[config.mk]
export PLATFORM = ihp-sg13g2
export DESIGN_NAME = calc_seq_ctrl_flat
export DESIGN_NICKNAME = d
export VERILOG_FILES = /design/src/rtl/calc_pkg.sv /design/src/rtl/calc_seq_ctrl_if.sv /design/src/rtl/calc_op_decode.sv /design/src/rtl/calc_seq_ctrl.sv /design/src/flat_wrapper.sv
export SDC_FILE = /design/constraint.sdc
export NUM_CORES = 1
export LEC_CHECK = 0
export BUFFER_PORTS_ARGS = -buffer_cell sg13g2_buf_2
export CAP_MARGIN = 20
export CORE_UTILIZATION = 55
export DETAILED_ROUTE_END_ITERATION = 10
export MAX_ROUTING_LAYER = Metal4
export PLACE_DENSITY = 0.88
export SKIP_CTS_REPAIR_TIMING = 1
export SLEW_MARGIN = 40
export SYNTH_ARGS = -nofsm -noshare
export SYNTH_HDL_FRONTEND = slang
export SYNTH_SLANG_ARGS = --single-unit
[constraint.sdc]
create_clock -name clk -period 1.9 [get_ports clk]
set_input_delay 0.19 -clock clk [delete_from_list [all_inputs] [get_ports clk]]
set_output_delay 0.19 -clock clk [all_outputs]
set_load 0.01 [all_outputs]
[src/rtl/calc_pkg.sv]
// Shared definitions for the small-calculator instruction sequencer:
// datapath sizes, opcode values, FSM state encoding and the decode record.
package calc_pkg;

    localparam int CALC_DW    = 3;
    localparam int CALC_AW    = 2;
    localparam int CALC_CNT_W = 8;
    localparam int OP_W       = 3;

    localparam logic [OP_W-1:0] OP_NOP  = 3'b000;
    localparam logic [OP_W-1:0] OP_LOAD = 3'b001;
    localparam logic [OP_W-1:0] OP_MOV  = 3'b010;
    localparam logic [OP_W-1:0] OP_ADD  = 3'b011;
    localparam logic [OP_W-1:0] OP_SUB  = 3'b100;
    localparam logic [OP_W-1:0] OP_AND  = 3'b101;
    localparam logic [OP_W-1:0] OP_OR   = 3'b110;
    localparam logic [OP_W-1:0] OP_RSVD = 3'b111;

    localparam logic [2:0] S_IDLE  = 3'd0;
    localparam logic [2:0] S_READ  = 3'd1;
    localparam logic [2:0] S_EXEC  = 3'd2;
    localparam logic [2:0] S_WRITE = 3'd3;
    localparam logic [2:0] S_DONE  = 3'd4;

    // What an opcode needs from the register file and which path it takes.
    typedef struct packed {
        logic uses_a;
        logic uses_b;
        logic is_load;
        logic is_nop;
        logic is_illegal;
    } op_dec_t;

endpackage

[src/rtl/calc_seq_ctrl_if.sv]
// Bundle between the instruction front end and the sequencer. The front
// end (master) issues instructions; the sequencer (slave) drives the
// RF/ALU control signals and status back out.
interface calc_seq_ctrl_if
    import calc_pkg::*;
#(
    parameter int DW    = CALC_DW,
    parameter int AW    = CALC_AW,
    parameter int CNT_W = CALC_CNT_W
);
    logic             go;
    logic [OP_W-1:0]  op;
    logic [AW-1:0]    ra;
    logic [AW-1:0]    rb;
    logic [AW-1:0]    rd;
    logic [DW-1:0]    imm;

    logic             busy;
    logic             done;
    logic             err;
    logic             rea;
    logic             reb;
    logic [AW-1:0]    raa;
    logic [AW-1:0]    rab;
    logic             we;
    logic [AW-1:0]    wa;
    logic             din_sel;
    logic [DW-1:0]    imm_q;
    logic [OP_W-1:0]  alu_op;
    logic [CNT_W-1:0] instr_cnt;

    modport master (
        output go, op, ra, rb, rd, imm,
        input  busy, done, err, rea, reb, raa, rab, we, wa,
               din_sel, imm_q, alu_op, instr_cnt
    );

    modport slave (
        input  go, op, ra, rb, rd, imm,
        output busy, done, err, rea, reb, raa, rab, we, wa,
               din_sel, imm_q, alu_op, instr_cnt
    );

endinterface

[src/rtl/calc_op_decode.sv]
// Purely combinational opcode classifier used by the sequencer FSM.
module calc_op_decode
    import calc_pkg::*;
(
    input  logic [OP_W-1:0] op,
    output op_dec_t         dec
);

    // Map each opcode to its operand needs and control path.
    always_comb begin
        dec = '0;
        case (op)
            OP_NOP:  dec.is_nop = 1'b1;
            OP_LOAD: dec.is_load = 1'b1;
            OP_MOV:  dec.uses_a = 1'b1;
            OP_ADD, OP_SUB, OP_AND, OP_OR: begin
                dec.uses_a = 1'b1;
                dec.uses_b = 1'b1;
            end
            OP_RSVD: dec.is_illegal = 1'b1;
            default: dec = '0;
        endcase
    end

endmodule

[src/rtl/calc_seq_ctrl.sv]
// Instruction sequencer for the small-calculator datapath. Latches one
// instruction at a time and walks it through READ/EXEC/WRITE/DONE,
// driving registered (Moore) RF and ALU controls. Holds no datapath data.
module calc_seq_ctrl
    import calc_pkg::*;
#(
    parameter int DW    = CALC_DW,
    parameter int AW    = CALC_AW,
    parameter int CNT_W = CALC_CNT_W
)(
    input  logic           clk,
    input  logic           rst,
    calc_seq_ctrl_if.slave bus
);

    localparam logic [CNT_W-1:0] CNT_ONE = 1;

    logic [2:0]       state_q, state_d;
    logic [OP_W-1:0]  op_q, op_d;
    logic [AW-1:0]    ra_q, ra_d;
    logic [AW-1:0]    rb_q, rb_d;
    logic [AW-1:0]    rd_q, rd_d;
    logic [DW-1:0]    imm_q, imm_d;

    logic             busy_q, busy_d;
    logic             done_q, done_d;
    logic             err_q, err_d;
    logic             rea_q, rea_d;
    logic             reb_q, reb_d;
    logic [AW-1:0]    raa_q, raa_d;
    logic [AW-1:0]    rab_q, rab_d;
    logic             we_q, we_d;
    logic [AW-1:0]    wa_q, wa_d;
    logic             din_sel_q, din_sel_d;
    logic [CNT_W-1:0] cnt_q, cnt_d;

    logic             accept;
    logic             in_rf_phase;
    op_dec_t          dec;

    // Decoding the next latched opcode lets the FSM branch on the incoming
    // instruction in IDLE and on the held one everywhere else.
    calc_op_decode u_decode (
        .op  (op_d),
        .dec (dec)
    );

    // Capture a new instruction only from IDLE; otherwise hold the fields.
    always_comb begin
        accept = (state_q == S_IDLE) && bus.go;
        op_d   = op_q;
        ra_d   = ra_q;
        rb_d   = rb_q;
        rd_d   = rd_q;
        imm_d  = imm_q;
        if (accept) begin
            op_d  = bus.op;
            ra_d  = bus.ra;
            rb_d  = bus.rb;
            rd_d  = bus.rd;
            imm_d = bus.imm;
        end
    end

    // Fixed instruction walk; NOP and reserved opcodes skip straight to DONE.
    always_comb begin
        state_d = state_q;
        case (state_q)
            S_IDLE: begin
                if (bus.go) begin
                    if (dec.is_nop || dec.is_illegal) begin
                        state_d = S_DONE;
                    end else if (dec.is_load) begin
                        state_d = S_WRITE;
                    end else begin
                        state_d = S_READ;
                    end
                end
            end
            S_READ:  state_d = S_EXEC;
            S_EXEC:  state_d = S_WRITE;
            S_WRITE: state_d = S_DONE;
            S_DONE:  state_d = S_IDLE;
            default: state_d = S_IDLE;
        endcase
    end

    // Outputs are derived from the next state so they appear registered in
    // the same cycle the FSM enters that state.
    always_comb begin
        in_rf_phase = (state_d == S_READ) || (state_d == S_EXEC) || (state_d == S_WRITE);
        rea_d       = in_rf_phase && dec.uses_a;
        reb_d       = in_rf_phase && dec.uses_b;
        raa_d       = rea_d ? ra_d : '0;
        rab_d       = reb_d ? rb_d : '0;
        we_d        = (state_d == S_WRITE);
        wa_d        = we_d ? rd_d : '0;
        din_sel_d   = we_d && dec.is_load;
        busy_d      = (state_d != S_IDLE);
        done_d      = (state_d == S_DONE);
        err_d       = done_d && dec.is_illegal;
        cnt_d       = done_d ? (cnt_q + CNT_ONE) : cnt_q;
    end

    // State, latched instruction, registered controls and the counter;
    // reset aborts any instruction in flight and clears everything.
    always_ff @(posedge clk or posedge rst) begin
        if (rst) begin
            state_q   <= S_IDLE;
            op_q      <= '0;
            ra_q      <= '0;
            rb_q      <= '0;
            rd_q      <= '0;
            imm_q     <= '0;
            busy_q    <= 1'b0;
            done_q    <= 1'b0;
            err_q     <= 1'b0;
            rea_q     <= 1'b0;
            reb_q     <= 1'b0;
            raa_q     <= '0;
            rab_q     <= '0;
            we_q      <= 1'b0;
            wa_q      <= '0;
            din_sel_q <= 1'b0;
            cnt_q     <= '0;
        end else begin
            state_q   <= state_d;
            op_q      <= op_d;
            ra_q      <= ra_d;
            rb_q      <= rb_d;
            rd_q      <= rd_d;
            imm_q     <= imm_d;
            busy_q    <= busy_d;
            done_q    <= done_d;
            err_q     <= err_d;
            rea_q     <= rea_d;
            reb_q     <= reb_d;
            raa_q     <= raa_d;
            rab_q     <= rab_d;
            we_q      <= we_d;
            wa_q      <= wa_d;
            din_sel_q <= din_sel_d;
            cnt_q     <= cnt_d;
        end
    end

    assign bus.busy      = busy_q;
    assign bus.done      = done_q;
    assign bus.err       = err_q;
    assign bus.rea       = rea_q;
    assign bus.reb       = reb_q;
    assign bus.raa       = raa_q;
    assign bus.rab       = rab_q;
    assign bus.we        = we_q;
    assign bus.wa        = wa_q;
    assign bus.din_sel   = din_sel_q;
    assign bus.imm_q     = imm_q;
    assign bus.alu_op    = op_q;
    assign bus.instr_cnt = cnt_q;

endmodule

[src/flat_wrapper.sv]
// flat-port wrapper written by rule: the top's interface ports become plain ports
module calc_seq_ctrl_flat import calc_pkg::*;
#(
    parameter int DW    = CALC_DW,
    parameter int AW    = CALC_AW,
    parameter int CNT_W = CALC_CNT_W
)
  (clk, rst, bus_go, bus_op, bus_ra, bus_rb, bus_rd, bus_imm, bus_busy, bus_done, bus_err, bus_rea, bus_reb, bus_raa, bus_rab, bus_we, bus_wa, bus_din_sel, bus_imm_q, bus_alu_op, bus_instr_cnt);
  calc_seq_ctrl_if #(.DW(DW), .AW(AW), .CNT_W(CNT_W)) bus_i ();
  input  logic clk;
  input  logic rst;
  input wire logic [$bits(bus_i.go)-1:0] bus_go;
  input wire logic [$bits(bus_i.op)-1:0] bus_op;
  input wire logic [$bits(bus_i.ra)-1:0] bus_ra;
  input wire logic [$bits(bus_i.rb)-1:0] bus_rb;
  input wire logic [$bits(bus_i.rd)-1:0] bus_rd;
  input wire logic [$bits(bus_i.imm)-1:0] bus_imm;
  output wire logic [$bits(bus_i.busy)-1:0] bus_busy;
  output wire logic [$bits(bus_i.done)-1:0] bus_done;
  output wire logic [$bits(bus_i.err)-1:0] bus_err;
  output wire logic [$bits(bus_i.rea)-1:0] bus_rea;
  output wire logic [$bits(bus_i.reb)-1:0] bus_reb;
  output wire logic [$bits(bus_i.raa)-1:0] bus_raa;
  output wire logic [$bits(bus_i.rab)-1:0] bus_rab;
  output wire logic [$bits(bus_i.we)-1:0] bus_we;
  output wire logic [$bits(bus_i.wa)-1:0] bus_wa;
  output wire logic [$bits(bus_i.din_sel)-1:0] bus_din_sel;
  output wire logic [$bits(bus_i.imm_q)-1:0] bus_imm_q;
  output wire logic [$bits(bus_i.alu_op)-1:0] bus_alu_op;
  output wire logic [$bits(bus_i.instr_cnt)-1:0] bus_instr_cnt;
  assign bus_i.go = bus_go;
  assign bus_i.op = bus_op;
  assign bus_i.ra = bus_ra;
  assign bus_i.rb = bus_rb;
  assign bus_i.rd = bus_rd;
  assign bus_i.imm = bus_imm;
  assign bus_busy = bus_i.busy;
  assign bus_done = bus_i.done;
  assign bus_err = bus_i.err;
  assign bus_rea = bus_i.rea;
  assign bus_reb = bus_i.reb;
  assign bus_raa = bus_i.raa;
  assign bus_rab = bus_i.rab;
  assign bus_we = bus_i.we;
  assign bus_wa = bus_i.wa;
  assign bus_din_sel = bus_i.din_sel;
  assign bus_imm_q = bus_i.imm_q;
  assign bus_alu_op = bus_i.alu_op;
  assign bus_instr_cnt = bus_i.instr_cnt;
  calc_seq_ctrl #(.DW(DW), .AW(AW), .CNT_W(CNT_W)) u_core (.clk(clk), .rst(rst), .bus(bus_i));
endmodule
[ihp-sg13g2_excerpts/config.mk]
# Some lines of ihp-sg13g2/config.mk
# The design's config.mk overrides what is set with ?=.
export DONT_USE_CELLS += \
sg13g2_lgcp_1 \
sg13g2_sighold \
sg13g2_slgcp_1 \
sg13g2_dfrbp_2
export MIN_ROUTING_LAYER    ?= Metal2
export MAX_ROUTING_LAYER    ?= Metal5
[ihp-sg13g2_excerpts/tech.lef]
# Some lines of ihp-sg13g2/lef/sg13g2_tech.lef
LAYER Metal1
  TYPE ROUTING ;
  DIRECTION HORIZONTAL ;
  PITCH 0.42 ;
  WIDTH 0.16 ;
END Metal1
LAYER Metal2
  TYPE ROUTING ;
  DIRECTION VERTICAL ;
  PITCH 0.48 ;
  WIDTH 0.20 ;
END Metal2
LAYER Metal3
  TYPE ROUTING ;
  DIRECTION HORIZONTAL ;
  PITCH 0.42 ;
  WIDTH 0.20 ;
END Metal3
LAYER Metal4
  TYPE ROUTING ;
  DIRECTION VERTICAL ;
  PITCH 0.48 ;
  WIDTH 0.20 ;
END Metal4
LAYER Metal5
  TYPE ROUTING ;
  DIRECTION HORIZONTAL ;
  PITCH 0.42 ;
  WIDTH 0.20 ;
END Metal5
# Some lines of ihp-sg13g2/lef/sg13g2_stdcell.lef
SITE CoreSite
  CLASS CORE ;
  SIZE 0.48 BY 3.78 ;
END CoreSite
[ihp-sg13g2_excerpts/setRC.tcl]
# Some lines of ihp-sg13g2/setRC.tcl
# kohm/um and pF/um, for estimates until the routed wires are extracted.
set_layer_rc -layer Metal2 -resistance 2.53519E-03 -capacitance 1.69121E-04
set_layer_rc -layer Metal3 -resistance 1.54329E-03 -capacitance 1.82832E-04
set_layer_rc -layer Metal4 -resistance 6.31424E-04 -capacitance 1.66454E-04
set_layer_rc -layer Metal5 -resistance 6.84051E-04 -capacitance 8.57431E-05
set_wire_rc -signal -resistance 2.07259E-03 -capacitance 1.73072E-04
set_wire_rc -clock -resistance 2.48603E-03 -capacitance 1.44812E-04
[ihp-sg13g2_excerpts/cells.lib]
/* Excerpt of the cell library that the flow read, with its values unchanged. Cells: for some kinds
   of gate, the type with the most instances after synthesis of run 1. Some cells of the worst setup
   path after layout of run 1 are included. Delay tables are given for some arcs of that path, cut
   to the rows and columns near its slews and loads. Where several tables fit an arc's edges, the
   slowest sets its delay; tables that set no delay on this path are left out. Other cells,
   attributes and tables are omitted. */
/* ihp-sg13g2/lib/sg13g2_stdcell_typ_1p20V_25C.lib */
library (sg13g2_stdcell_typ_1p20V_25C) {
  delay_model : table_lookup;
  capacitive_load_unit (1,pf);
  leakage_power_unit : "1pW";
  time_unit : "1ns";
  voltage_unit : "1V";
  nom_temperature : 25;
  nom_voltage : 1.2;
  operating_conditions (sg13g2_stdcell_typ_1p20V_25C) {
    process : 1;
    temperature : 25;
    voltage : 1.2;
  }
  lu_table_template (TIMING_DELAY_7x7ds1) {
    variable_1 : input_net_transition;
    variable_2 : total_output_net_capacitance;
  }
  cell (sg13g2_and2_1) {
    area : 9.072;
    cell_leakage_power : 137.61;
    pin (X) {
      direction : "output";
      function : "(A*B)";
      max_capacitance : 0.3;
    }
    pin (A) {
      direction : "input";
      capacitance : 0.00254256;
    }
    pin (B) {
      direction : "input";
      capacitance : 0.00253612;
    }
  }
  cell (sg13g2_buf_1) {
    area : 7.2576;
    pin (X) {
      direction : "output";
      function : "A";
      max_capacitance : 0.3;
      timing () {
        related_pin : "A";
        timing_sense : positive_unate;
        timing_type : combinational;
        cell_fall (TIMING_DELAY_7x7ds1) {
          index_1 ("0.0966, 0.174, 0.3294, 0.6408");
          index_2 ("0.0234, 0.039, 0.0648, 0.108");
          values ( \
            "0.142136, 0.177085, 0.234525, 0.330515", \
            "0.163464, 0.198522, 0.256115, 0.352066", \
            "0.194589, 0.229552, 0.287209, 0.383192", \
            "0.237272, 0.27227, 0.32979, 0.425438" \
          );
        }
      }
    }
    pin (A) {
      direction : "input";
      capacitance : 0.00226339;
    }
  }
  cell (sg13g2_dfrbpq_1) {
    area : 48.9888;
    cell_leakage_power : 510.516;
    pin (Q) {
      direction : "output";
      function : "IQ";
      max_capacitance : 0.3;
      timing () {
        related_pin : "CLK";
        timing_sense : non_unate;
        timing_type : rising_edge;
        cell_fall (TIMING_DELAY_7x7ds1) {
          index_1 ("0.0186, 0.0966");
          index_2 ("0.001, 0.0234");
          values ( \
            "0.154285, 0.209118", \
            "0.191894, 0.246853" \
          );
        }
      }
    }
    pin (CLK) {
      direction : "input";
      capacitance : 0.00276968;
    }
    pin (D) {
      direction : "input";
      capacitance : 0.00141962;
    }
    pin (RESET_B) {
      direction : "input";
      capacitance : 0.00508666;
    }
    ff (IQ,IQN) {
      clear : "RESET_B'";
      clocked_on : "CLK";
      next_state : "D";
    }
  }
  cell (sg13g2_mux2_1) {
    area : 18.144;
    cell_leakage_power : 246.339;
    pin (X) {
      direction : "output";
      function : "(!S*A0)+(S*A1)";
      max_capacitance : 0.3;
      timing () {
        related_pin : "S";
        timing_sense : positive_unate;
        timing_type : combinational;
        when : "(!A0 * A1)";
        cell_fall (TIMING_DELAY_7x7ds1) {
          index_1 ("0.0966, 0.174, 0.3294");
          index_2 ("0.001, 0.0234, 0.039");
          values ( \
            "0.13872, 0.20482, 0.241274", \
            "0.160688, 0.228133, 0.264794", \
            "0.194421, 0.265247, 0.302119" \
          );
        }
      }
    }
    pin (A0) {
      direction : "input";
      capacitance : 0.00278055;
    }
    pin (A1) {
      direction : "input";
      capacitance : 0.00288461;
    }
    pin (S) {
      direction : "input";
      capacitance : 0.00505031;
    }
  }
  cell (sg13g2_nand3_1) {
    area : 9.072;
    cell_leakage_power : 87.1848;
    pin (Y) {
      direction : "output";
      function : "!(A*B*C)";
      max_capacitance : 0.3;
    }
    pin (A) {
      direction : "input";
      capacitance : 0.00287977;
    }
    pin (B) {
      direction : "input";
      capacitance : 0.00300949;
    }
    pin (C) {
      direction : "input";
      capacitance : 0.00297917;
    }
  }
  cell (sg13g2_nand3b_1) {
    area : 12.7008;
    pin (Y) {
      direction : "output";
      function : "!(!A_N*B*C)";
      max_capacitance : 0.3;
      timing () {
        related_pin : "C";
        timing_sense : negative_unate;
        timing_type : combinational;
        cell_fall (TIMING_DELAY_7x7ds1) {
          index_1 ("0.0186, 0.0966");
          index_2 ("0.001, 0.0234");
          values ( \
            "0.0602347, 0.196311", \
            "0.0852217, 0.226951" \
          );
        }
      }
    }
    pin (A_N) {
      direction : "input";
      capacitance : 0.00222256;
    }
    pin (B) {
      direction : "input";
      capacitance : 0.00297309;
    }
    pin (C) {
      direction : "input";
      capacitance : 0.00298984;
    }
  }
  cell (sg13g2_nor2_1) {
    area : 7.2576;
    pin (Y) {
      direction : "output";
      function : "!(A+B)";
      max_capacitance : 0.3;
      timing () {
        related_pin : "B";
        timing_sense : negative_unate;
        timing_type : combinational;
        cell_rise (TIMING_DELAY_7x7ds1) {
          index_1 ("0.0186, 0.0966");
          index_2 ("0.001, 0.0234");
          values ( \
            "0.0354437, 0.167884", \
            "0.0583183, 0.203188" \
          );
        }
      }
    }
    pin (A) {
      direction : "input";
      capacitance : 0.00304068;
    }
    pin (B) {
      direction : "input";
      capacitance : 0.00291906;
    }
  }
  cell (sg13g2_xnor2_1) {
    area : 14.5152;
    cell_leakage_power : 194.767;
    pin (Y) {
      direction : "output";
      function : "!(A^B)";
      max_capacitance : 0.3;
    }
    pin (A) {
      direction : "input";
      capacitance : 0.00562179;
    }
    pin (B) {
      direction : "input";
      capacitance : 0.00508831;
    }
  }
}
Word level (Yosys, flattened, before mapping)
Cells that the tools add are included.

cells by class
  add/subtract/negate cells = 1
  equality and inequality tests = 14
  multiplexer cells = 16
  reductions and logical operators = 13

operators with widths
  kind                 count
  $eq 3x2->1 const B   6
  $eq 3x3->1 const B   5
  $mux 2               7
  $pmux 3 s4           1
  $eq 3x1->1 const B   3
  $mux 3               3
  $add 8x1->8 const B  1
  $logic_not 3->1      2
  $logic_and 1x1->1    5
  $mux 1               5
  $reduce_or 5->1      1
  $reduce_or 4->1      1
  $logic_or 1x1->1     3
  $reduce_bool 3->1    1

storage, ports and cells
  bits in registers = 36
  output and inout port bits = 27
  logic and storage cells = 61

Longest topological paths before layout
Gate-level depths: netlist of run 1.

  depth in word-level cells = 14
  mapped depth = 7
  mapped depth without buffers = 5

Modules after synthesis
Synthesis of run 1 repeated with hierarchy kept, for this count alone.

unflattened totals
  cell total of the unflattened synthesis = 105
  area total of the unflattened synthesis = 2503.9 sq um

by module, submodules not included
  module          times used  cells an instance  area an instance (sq um)
  calc_seq_ctrl   1           98                 2436.7
  calc_op_decode  1           7                  67.1

Worst setup path before layout of run 1
Ideal clock, no wire load.

  kind = register to register
  start = reg u_core.state_q[1]
  end = reg u_core.cnt_q[3], in the netlist u_core.bus.instr_cnt[3]
  setup time = 0.123 ns
  data arrival time = 0.903 ns
  required time = 1.777 ns
  slack = 0.874 ns
  cell stages (with the launch flop) = 8
  path buffers = 2
  cell sequence = dfrbpq_1 > nor2_2 > nand3b_1 > buf_4 > o21ai_1 > buf_4 > nand4_1 > xnor2_1

between the ends
  longest elaborated chain between the ends = 10

ends and longest elaborated chain
  item                                               RTL line                                  text
  start: declaration                                 calc_seq_ctrl.sv:18                       logic [2:0] state_q, state_d;
  start signal: assignment                           calc_seq_ctrl.sv:127                      state_q <= state_d;
  $logic_not 3->1                                    calc_seq_ctrl.sv:50, calc_seq_ctrl.sv:68
  $logic_and 1x1->1                                  calc_seq_ctrl.sv:50                       accept = (state_q == S_IDLE) && bus.go;
  $mux 3                                             calc_seq_ctrl.sv:56                       if (accept) begin
  $eq 3x1->1 (tied with other cells)                 calc_op_decode.sv:12                      case (op)
  $mux 1                                             calc_op_decode.sv:12
  $mux 2 / $logic_or 1x1->1 (equally long branches)  calc_seq_ctrl.sv:73, calc_seq_ctrl.sv:71
  $mux 3                                             calc_seq_ctrl.sv:71                       if (dec.is_nop || dec.is_illegal) begin
  $mux 3                                             calc_seq_ctrl.sv:70                       if (bus.go) begin
  $pmux 3 s4 *                                       calc_seq_ctrl.sv:68                       case (state_q)
  $eq 3x3->1 *                                       calc_seq_ctrl.sv:100                      done_d = (state_d == S_DONE);
  net u_core.done_d                                  calc_seq_ctrl.sv:26                       logic done_q, done_d;
  end signal: assignment                             calc_seq_ctrl.sv:143                      cnt_q <= cnt_d;
  end: declaration                                   calc_seq_ctrl.sv:35                       logic [CNT_W-1:0] cnt_q, cnt_d;

The timed path passes the listed nets; every way through them passes the cells marked *.
A chain may end at the register's enable or synchronous reset.

Worst setup path after layout of run 1
  start = reg u_core.state_q[1]
  end = reg u_core.rab_q[0], in the netlist u_core.bus.rab[0]

between the ends
  longest elaborated chain between the ends = 14

ends and longest elaborated chain
  item                                               RTL line                                  text
  $logic_not 3->1                                    calc_seq_ctrl.sv:50, calc_seq_ctrl.sv:68
  $logic_and 1x1->1                                  calc_seq_ctrl.sv:50
  $mux 3                                             calc_seq_ctrl.sv:56
  $eq 3x1->1 (tied with other cells)                 calc_op_decode.sv:12
  $mux 1                                             calc_op_decode.sv:12
  $mux 2 / $logic_or 1x1->1 (equally long branches)  calc_seq_ctrl.sv:73, calc_seq_ctrl.sv:71
  $mux 3                                             calc_seq_ctrl.sv:71
  $mux 3                                             calc_seq_ctrl.sv:70
  $pmux 3 s4                                         calc_seq_ctrl.sv:68
  $eq 3x1->1 / $eq 3x2->1 (equally long branches)    calc_seq_ctrl.sv:91                       in_rf_phase = (state_d == S_READ) || (state_d == S_EXEC) || (state_d == S_WRITE);
  $logic_or 1x1->1 (2 in series)                     calc_seq_ctrl.sv:91
  $logic_and 1x1->1 *                                calc_seq_ctrl.sv:93                       reb_d = in_rf_phase && dec.uses_b;
  net u_core.reb_d                                   calc_seq_ctrl.sv:29                       logic reb_q, reb_d;
  $mux 2 *                                           calc_seq_ctrl.sv:95                       rab_d = reb_d ? rb_d : '0;
  net u_core.rab_d[0]                                calc_seq_ctrl.sv:31                       logic [AW-1:0] rab_q, rab_d;
  end signal: assignment                             calc_seq_ctrl.sv:139                      rab_q <= rab_d;
  end: declaration                                   calc_seq_ctrl.sv:31

Marked as above.

The excerpt's cells in the synthesized netlist of run 1
cells by type
  cell                           count  area of all instances (sq um)
  dfrbpq_1                       35     1714.6
  mux2_1                         15     272.2
  xnor2_1                        7      101.6
  and2_1                         6      54.4
  nand3_1                        6      54.4
  nor2_1                         3      21.8
  nand3b_1                       1      12.7
  types not in the excerpt (16)  37     362.9
  all cells                      110    2594.6

Worst setup path after layout of run 1, arc by arc
With extracted wires. A load is pins plus wire; the timer also models wire resistance, so a delay can differ from the table's value at that load.

launch
  kind = register to register
  launch clock arrival = 0.2314 ns

arcs
  cell      arc       edge in and out  input wire delay (ns)  input transition (ns)  fanout  load capacitance (pF)  cell delay (ns)  arrival at the output (ns)
  dfrbpq_1  CLK -> Q  rise -> fall     0.0000                 0.0550                 4       0.0182                 0.2139           0.4454
  nor2_2    A -> Y    fall -> rise     0.0002                 0.0637                 3       0.0135                 0.0924           0.5379
  nand3b_1  C -> Y    rise -> fall     0.0001                 0.0762                 4       0.0189                 0.1907           0.7287
  buf_1     A -> X    fall -> fall     0.0002                 0.1774                 8       0.0470                 0.2166           0.9455
  buf_1     A -> X    fall -> fall     0.0007                 0.1508                 7       0.0451                 0.2055           1.1516
  mux2_1    S -> X    fall -> fall     0.0001                 0.1447                 1       0.0061                 0.1676           1.3194
  nor2_1    B -> Y    fall -> rise     0.0001                 0.0434                 3       0.0102                 0.0986           1.4181
  and2_1    B -> X    rise -> rise     0.0001                 0.1038                 1       0.0055                 0.1177           1.5360

end of the path
  data arrival time = 1.5360 ns
  required time = 2.0165 ns
  slack = 0.4805 ns

==> results of run 1 <==
[logic make-up (layout without fill, tap and decap cells)]
kind of cell | Yosys count | in the layout | synth area share [%]
flops | 35 | 35 | 66.1
mux | 15 | 15 | 10.5
simple gates | 41 | 41 | 14.5
xor+xnor | 10 | 10 | 5.59
compound gates | 4 | 4 | 1.40
buf+inv | 5 | 65 | 1.89
[worst register-to-register path, stage delays in order (launching register included)]
cell and delay [ns]:
dfrbpq_1 0.21, nor2_2 0.09, nand3b_1 0.19, buf_1 0.22, buf_1 0.21, mux2_1 0.17
nor2_1 0.10, and2_1 0.12
[layer usage]
metal | GRT usage, % | wire length [um] | vias up
Metal1 | - | - | 516
Metal2 | 16.4 | 2340 | 435
Metal3 | 8.69 | 1880 | 16
Metal4 | 0 | 70 | 0
Metal5 | - | 0 | -
[sequential cells by signal (all words and copies together) (netlist names)]
signal,count
u_core.bus.alu_op,3
u_core.bus.busy,1
u_core.bus.din_sel,1
u_core.bus.err,1
u_core.bus.imm_q,3
u_core.bus.instr_cnt,8
u_core.bus.raa,2
u_core.bus.rab,2
u_core.bus.rea,1
u_core.bus.reb,1
u_core.bus.wa,2
u_core.bus.we,1
u_core.ra_q,2
u_core.rb_q,2
u_core.rd_q,2
u_core.state_q,3
[where the power goes]
part / switching, mW / internal [mW] / total (mW)
Clock: 0.157 / 0.101 / 0.258
Combinational: 0.302 / 0.353 / 0.654
Sequential: 0.115 / 1.42 / 1.53
[layout make-up]
cell class,count,area (um^2)
Sequential cell,35,1710
Fill cell,195,1280
Multi-Input combinational cell,70,831
Timing Repair Buffer,49,430
Clock buffer,9,81.6
Clock inverter,5,27.2
Inverter,2,10.9
[cell usage in the layout, fill, tap and decap left out]
| cell | synthesis | layout |
|---|---|---|
| a21oi_1 | 2 | 2 |
| and2_1 | 6 | 6 |
| and3_1 | 1 | 1 |
| and4_1 | 1 | 1 |
| buf_1 | 0 | 8 |
| buf_2 | 1 | 50 |
| dfrbpq_1 | 35 | 35 |
| inv_1 | 2 | 7 |
| mux2_1 | 15 | 15 |
| nand2_1 | 6 | 6 |
| nand2b_1 | 5 | 5 |
| nand3_1 | 6 | 6 |
| nand3b_1 | 1 | 1 |
| nand4_1 | 2 | 2 |
| nor2_1 | 3 | 3 |
| nor2_2 | 1 | 1 |
| nor2b_1 | 3 | 3 |
| nor3_1 | 2 | 2 |
| o21ai_1 | 2 | 2 |
| or2_1 | 3 | 3 |
| or3_1 | 1 | 1 |
| xnor2_1 | 7 | 7 |
| xor2_1 | 3 | 3 |
[through the flow]
stage	setup slack [ns]	cells	hold WS, ns	area, um^2	util, %
finish	0.480	170	0.150	3100	70.7
global route	0.320	170	0.128	3100	70.7
CTS	0.478	170	0.141	3100	70.7
detailed placement	0.500	156	0.275	2990	68.2
global placement	0.601	156	0.270	2990	68.2
floorplan	0.874	110	0.273	2590	-
[worst min path at each step]
stage,to,slack (ns),depth (start not counted)
after floorplan,u_core.state_q[0]$_DFF_PP0_,0.27,1
after global placement,u_core.bus.instr_cnt[7]$_DFFE_PP0P_,0.27,1
after detailed placement,u_core.bus.instr_cnt[7]$_DFFE_PP0P_,0.27,1
after CTS,u_core.bus.imm_q[1]$_DFFE_PP0P_,0.14,2
after global routing,u_core.bus.imm_q[0]$_DFFE_PP0P_,0.13,2
final,u_core.bus.imm_q[1]$_DFFE_PP0P_,0.15,2
==> results.cfg, run 1 <==
[sta]
post-route-period-util_pct = 74.7
tightest_slew_ns = 0.316
max_clock_freq_mhz = 704
drv_fanout = 0
setup_viol = 0
finalClockSkew_ns = 0.00289
rsz0062_at_grt = no
max_slew_margin_pct = 87.4
hold_viol = 0
drv_slew = 0
fin_setup_tns_ns = 0
period_needed_ns = 1.42

[finish]
antenna_cells = 0
nets = 182
area_growth_pct = 19.3
drive_gt1_share_pct = 30.0

[routing]
wl_per_cell_um = 25.2
viasPerCell = 5.69
drt-initial-drc-count = 129
drt_wl_total_mm = 4.29
first_pass_iters = 4
routed-via-count = 967
postRouteAntennaNets = 0
drc = 0

[setup_path]
worstPathMaxFanout = 8
startpoint = u_core.state_q[1]$_DFF_PP0_
cpMostUsedCell = buf_1
reg2regPathDepth = 7
slowest_stage = buf_1
crit_path_end_kind = flip-flop
critical_path_cell_count = 7
crit_type = flip-flop to flip-flop
critical-path-max-stage-delay_ns = 0.22
ff2ff_setup_slack_ns = 0.48
r2r_start = u_core.state_q[1]$_DFF_PP0_
worstPathArrival_ns = 1.54
path_delay_family = simple AND/OR/NAND/NOR gates
startpoint_type = flip-flop
timing.critical_path.to = u_core.bus.rab[0]$_DFF_PP0_
rr_endpoint = u_core.bus.rab[0]$_DFF_PP0_
crit_buf_inv = 2
crit_chain = nor2_2, nand3b_1, buf_1, buf_1, mux2_1, nor2_1, and2_1
required_ns = 2.02

[run]
drv_cap = 0

[place]
gp_congestion = 0.619
numPortBuffers = 41
hpwl_mm = 3.45

[yosys]
ys_types = 23
ys_top_cells_by_count = dfrbpq_1 (35), mux2_1 (15), xnor2_1 (7)
seq_area_frac_synth_pct = 66.1
yosysMostFrequentCell = dfrbpq_1
syn_inst = 110
synth_nets = 125
ys_top_cells_by_area = dfrbpq_1 (66%), mux2_1 (10%), xnor2_1 (3.9%)
netlist.area_leader.share_pct = 66.1
synth_seq_cells = 35
synth_area_per_cell_um2 = 23.6
syn_area_um2 = 2590
ys.flop_type = dfrbpq_1
yosysWarningCount = 1
synth.largest_area_cell = dfrbpq_1

[floorplanning]
io_pins = 42
die_area_um2 = 10800
num_rows = 17
dieWidth_um = 104
core_um2 = 4380
n_tap_cell = 0
start_util_pct = 59.2
die_height_um = 104

[clock_network]
clkTransAtPathRegs_ns = 0.06
ctsHtreeMaxLevel = 3
numCtsBuffers = 9
cts_root_buffer = buf_2
clock_path_buffers = 2
cts.sinks = 35
cts_tree = done
insertion_delay_ns = 0.23

[global_routing]
globalRouteTotalUtil_pct = 8.41
grt_pass1_wl_mm = 6.82
grt_max_degree = 9
grt_remaining_overflow = 0
grt_pass1_vias = 1033
grt_antenna_before_repair = 0

[power]
leakage_nw = 101
power_mw = 2.44
p_per_area_nw_per_um2 = 790
vdd_drop_max_mv = 8.02

[run_status]
status = completed

[min_path]
min_from = bus_imm[1]
hp-class = input port to flip-flop
Power figures use the tool's default switching activity.
==> run 2: changes to the inputs <==
Settings changed: CORE_UTILIZATION 55 to 51, PLACE_DENSITY 0.88 to 0.83.
Clock period 1.9 ns to 1.34 ns, I/O delays scaled along.
==> results.cfg, run 2 (synthesized netlist as in run 1, its figures left out) <==
[run_status]
status = completed

[routing]
drt-initial-drc-count = 81
routed-via-count = 959
wl_per_cell_um = 25.1
viasPerCell = 5.58
drc = 0
first_pass_iters = 4
drt_wl_total_mm = 4.32
postRouteAntennaNets = 0

[place]
post_dp_cell_area_um2 = 3000
hpwl_mm = 3.50
gp_congestion = 0.620
numPortBuffers = 41

[clock_network]
clkTransAtPathRegs_ns = 0.04
cts_root_buffer = buf_4
clock_path_buffers = 2
insertion_delay_ns = 0.22
cts.sinks = 35
cts_tree = done
numCtsBuffers = 9
ctsHtreeMaxLevel = 3

[power]
p_per_area_nw_per_um2 = 1140
vdd_drop_max_mv = 6.41
power_mw = 3.61
leakage_nw = 126

[sta]
drv_fanout = 0
period_needed_ns = 1.20
max_slew_margin_pct = 88.9
tightest_slew_ns = 0.278
rsz0062_at_grt = no
drv_slew = 0
fin_setup_tns_ns = 0
hold_viol = 0
setup_viol = 0
post-route-period-util_pct = 89.4
finalClockSkew_ns = 0.00652
fin_hold_ws_ns = 0.117
max_clock_freq_mhz = 835

[floorplanning]
io_pins = 42
n_tap_cell = 0
num_rows = 18
die_height_um = 106
core_um2 = 4830
dieWidth_um = 106
die_area_um2 = 11300
start_util_pct = 53.7

[min_path]
hp-class = input port to flip-flop

[finish]
num-fill-cells = 228
largest_reg_flops = 8
nets = 184
register_area_um2 = 1710
multi_input_area_um2 = 831
antenna_cells = 0
area_growth_pct = 21.7
final_common_cell = buf_2
fin_area_um2 = 3160
layout_common_cells = buf_2 (41), dfrbpq_1 (35), mux2_1 (15)
drive_gt1_share_pct = 29.7

[global_routing]
globalRouteTotalUtil_pct = 8.02
grt_pass1_vias = 1041
grt_remaining_overflow = 0
grt_antenna_before_repair = 0
grt_max_degree = 9
grt_pass1_wl_mm = 6.80

[setup_path]
startpoint_type = flip-flop
required_ns = 1.43
worstPathMaxFanout = 7
crit_type = flip-flop to flip-flop
crit_path_end_kind = flip-flop
worstPathArrival_ns = 1.29

[run]
drv_cap = 0
## run 2: cell types whose count changed in the layout (fill, tap and decap cells not counted)
| cell | previous run | this run |
|---|---|---|
| buf_2 | 50 | 41 |
| buf_4 | 0 | 9 |
| buf_1 | 8 | 10 |
## run 2: per-stage QoR
| stage | setup WS (ns) | instances | util (%) |
|---|---|---|---|
| final | 0.143 | 172 | 65.4 |
| after floorplan | 0.314 | 110 | - |
| after CTS | 0.143 | 172 | 65.4 |
| after detailed placement | 0.156 | 158 | 62.1 |
| after global placement | 0.197 | 158 | 62.1 |
| after global routing | 0.0523 | 172 | 65.4 |
## run 2: worst paths after layout
path / depth (start not counted) / start / slack, ns / to
min: 2 / bus_imm[1] / 0.12 / u_core.bus.imm_q[1]$_DFFE_PP0P_
max in group asynchronous: 3 / rst / 0.82 / u_core.bus.raa[0]$_DFF_PP0_
max reg2reg: 7 / u_core.state_q[0]$_DFF_PP0_ / 0.14 / u_core.bus.raa[0]$_DFF_PP0_
max: 7 / u_core.state_q[0]$_DFF_PP0_ / 0.14 / u_core.bus.raa[0]$_DFF_PP0_
min in group asynchronous: 2 / rst / 0.24 / u_core.bus.rab[0]$_DFF_PP0_
min reg2reg: 1 / u_core.bus.instr_cnt[7]$_DFFE_PP0P_ / 0.29 / u_core.bus.instr_cnt[7]$_DFFE_PP0P_
## run 2: final cells by class
type                       count  area share (%)
timing repair buffer          51            14.1
inverter                       2           0.345
clock inverter                 5           0.862
clock buffer                   9            4.14
sequential                    35            54.3
multi-input combinational     70            26.3
## run 2: critical path: stages, from the launching register on
cell,delay (ns)
dfrbpq_1,0.22
nor2_2,0.06
nand3b_1,0.06
buf_1,0.14
buf_1,0.22
mux2_1,0.20
or2_1,0.12
nor2b_1,0.05
## run 2: report_power, final
group | internal (mW) | total (mW) | switching, mW
Clock | 0.257 | 0.491 | 0.235
Sequential | 2.02 | 2.19 | 0.169
Combinational | 0.507 | 0.929 | 0.423
Total | 2.78 | 3.61 | 0.827
## run 2: metal layers
layer	routed length [um]	global-route usage (%)
Metal2	2300	14.7
Metal3	1980	9.03
Metal4	37	0
Metal5	0	-
==> run 3: changes to the inputs <==
Clock period 1.34 ns to 1.24 ns, I/O delays scaled along.
==> results.cfg, run 3 (synthesized netlist as in run 1, its figures left out) <==
[clock_network]
clock_path_buffers = 2
clkTransAtPathRegs_ns = 0.04
numCtsBuffers = 9
insertion_delay_ns = 0.22
cts_root_buffer = buf_4
ctsHtreeMaxLevel = 3
cts.sinks = 35
cts_tree = done

[global_routing]
grt_pass1_wl_mm = 6.81
globalRouteTotalUtil_pct = 7.85
grt_max_degree = 9
grt_antenna_before_repair = 0
grt_pass1_vias = 1100
grt_remaining_overflow = 0

[place]
gp_congestion = 0.619
numPortBuffers = 41
hpwl_mm = 3.41
post_dp_cell_area_um2 = 3000

[sta]
fin_setup_tns_ns = 0
period_needed_ns = 1.13
setup_viol = 0
rsz0062_at_grt = no
post-route-period-util_pct = 91.0
max_clock_freq_mhz = 887
drv_slew = 0
finalClockSkew_ns = 0.00554
max_slew_margin_pct = 89.8
hold_viol = 0
drv_fanout = 0
tightest_slew_ns = 0.255

[floorplanning]
io_pins = 42
dieWidth_um = 106
n_tap_cell = 0
die_area_um2 = 11300
die_height_um = 106
core_um2 = 4830
num_rows = 18
start_util_pct = 53.7

[routing]
drc = 0
drt-initial-drc-count = 78
viasPerCell = 5.66
drt_wl_total_mm = 4.34
postRouteAntennaNets = 0
first_pass_iters = 4
wl_per_cell_um = 25.4
routed-via-count = 968

[finish]
final_common_cell = buf_2
largest_reg_flops = 8
fin_area_um2 = 3160
area_growth_pct = 21.8
antenna_cells = 0
layout_common_cells = buf_2 (46), dfrbpq_1 (35), mux2_1 (15)
drive_gt1_share_pct = 32.7
nets = 183

[setup_path]
ff2ff_setup_slack_ns = 0.11
worstPathMaxFanout = 6
crit_type = flip-flop to flip-flop
required_ns = 1.34
worstPathArrival_ns = 1.22
startpoint_type = flip-flop
crit_path_end_kind = flip-flop

[min_path]
hp-class = input port to flip-flop

[run]
drv_cap = 0

[run_status]
status = completed

[power]
p_per_area_nw_per_um2 = 1240
leakage_nw = 125
vdd_drop_max_mv = 12.0
power_mw = 3.90
run 3: changes by cell type in the layout (fill, tap and decap cells not counted), sizes merged:
cell / previous run / this run
buf: 60 / 59
run 3: worst paths after layout:
kind	start	cells after the start	to
worst min register to register	u_core.bus.instr_cnt[7]$_DFFE_PP0P_	1	u_core.bus.instr_cnt[7]$_DFFE_PP0P_
min in group asynchronous	rst	2	u_core.rb_q[0]$_DFF_PP0_
max in group asynchronous	rst	3	u_core.bus.raa[1]$_DFF_PP0_
worst max-delay path	u_core.state_q[1]$_DFF_PP0_	6	u_core.bus.din_sel$_DFF_PP0_
worst max register to register	u_core.state_q[1]$_DFF_PP0_	6	u_core.bus.din_sel$_DFF_PP0_
worst min-delay path	bus_imm[1]	2	u_core.bus.imm_q[1]$_DFFE_PP0P_
run 3: cell type report:
| cell class | count | area, um^2 |
|---|---|---|
| Clock inverter | 5 | 27.2 |
| Sequential cell | 35 | 1710 |
| Timing Repair Buffer | 50 | 446 |
| Clock buffer | 9 | 131 |
| Multi-Input combinational cell | 70 | 831 |
| Fill cell | 232 | 1670 |
| Inverter | 2 | 10.9 |
run 3: metrics by stage:
step	util (%)	hold slack (ns)	std cells	setup slack [ns]
2_1_floorplan	-	0.243	110	0.214
3_3_place_gp	62.1	0.277	157	0.125
3_5_place_dp	62.1	0.283	157	0.0858
4_1_cts	65.4	0.0925	171	0.0832
5_1_grt	65.4	0.0845	171	0.00439
6_report	65.4	0.0996	171	0.112
run 3: layer usage:
metal / vias up / track usage (%) / routed length (um)
Metal1: 517 / - / -
Metal2: 436 / 14.0 / 2220
Metal3: 15 / 9.00 / 2040
Metal4: 0 / 0.174 / 77
Metal5: - / - / 0
run 3: worst max-delay path: stages, from the launching register on:
cell and delay (ns):
dfrbpq_1 0.21, nor2_2 0.09, nand3b_1 0.12, buf_1 0.17, buf_2 0.15, mux2_1 0.15, and3_1 0.11
run 3: power breakdown:
part / total (mW) / internal, mW / switching (mW)
Combinational: 1.00 / 0.552 / 0.448
Clock: 0.538 / 0.278 / 0.261
Sequential: 2.37 / 2.18 / 0.187
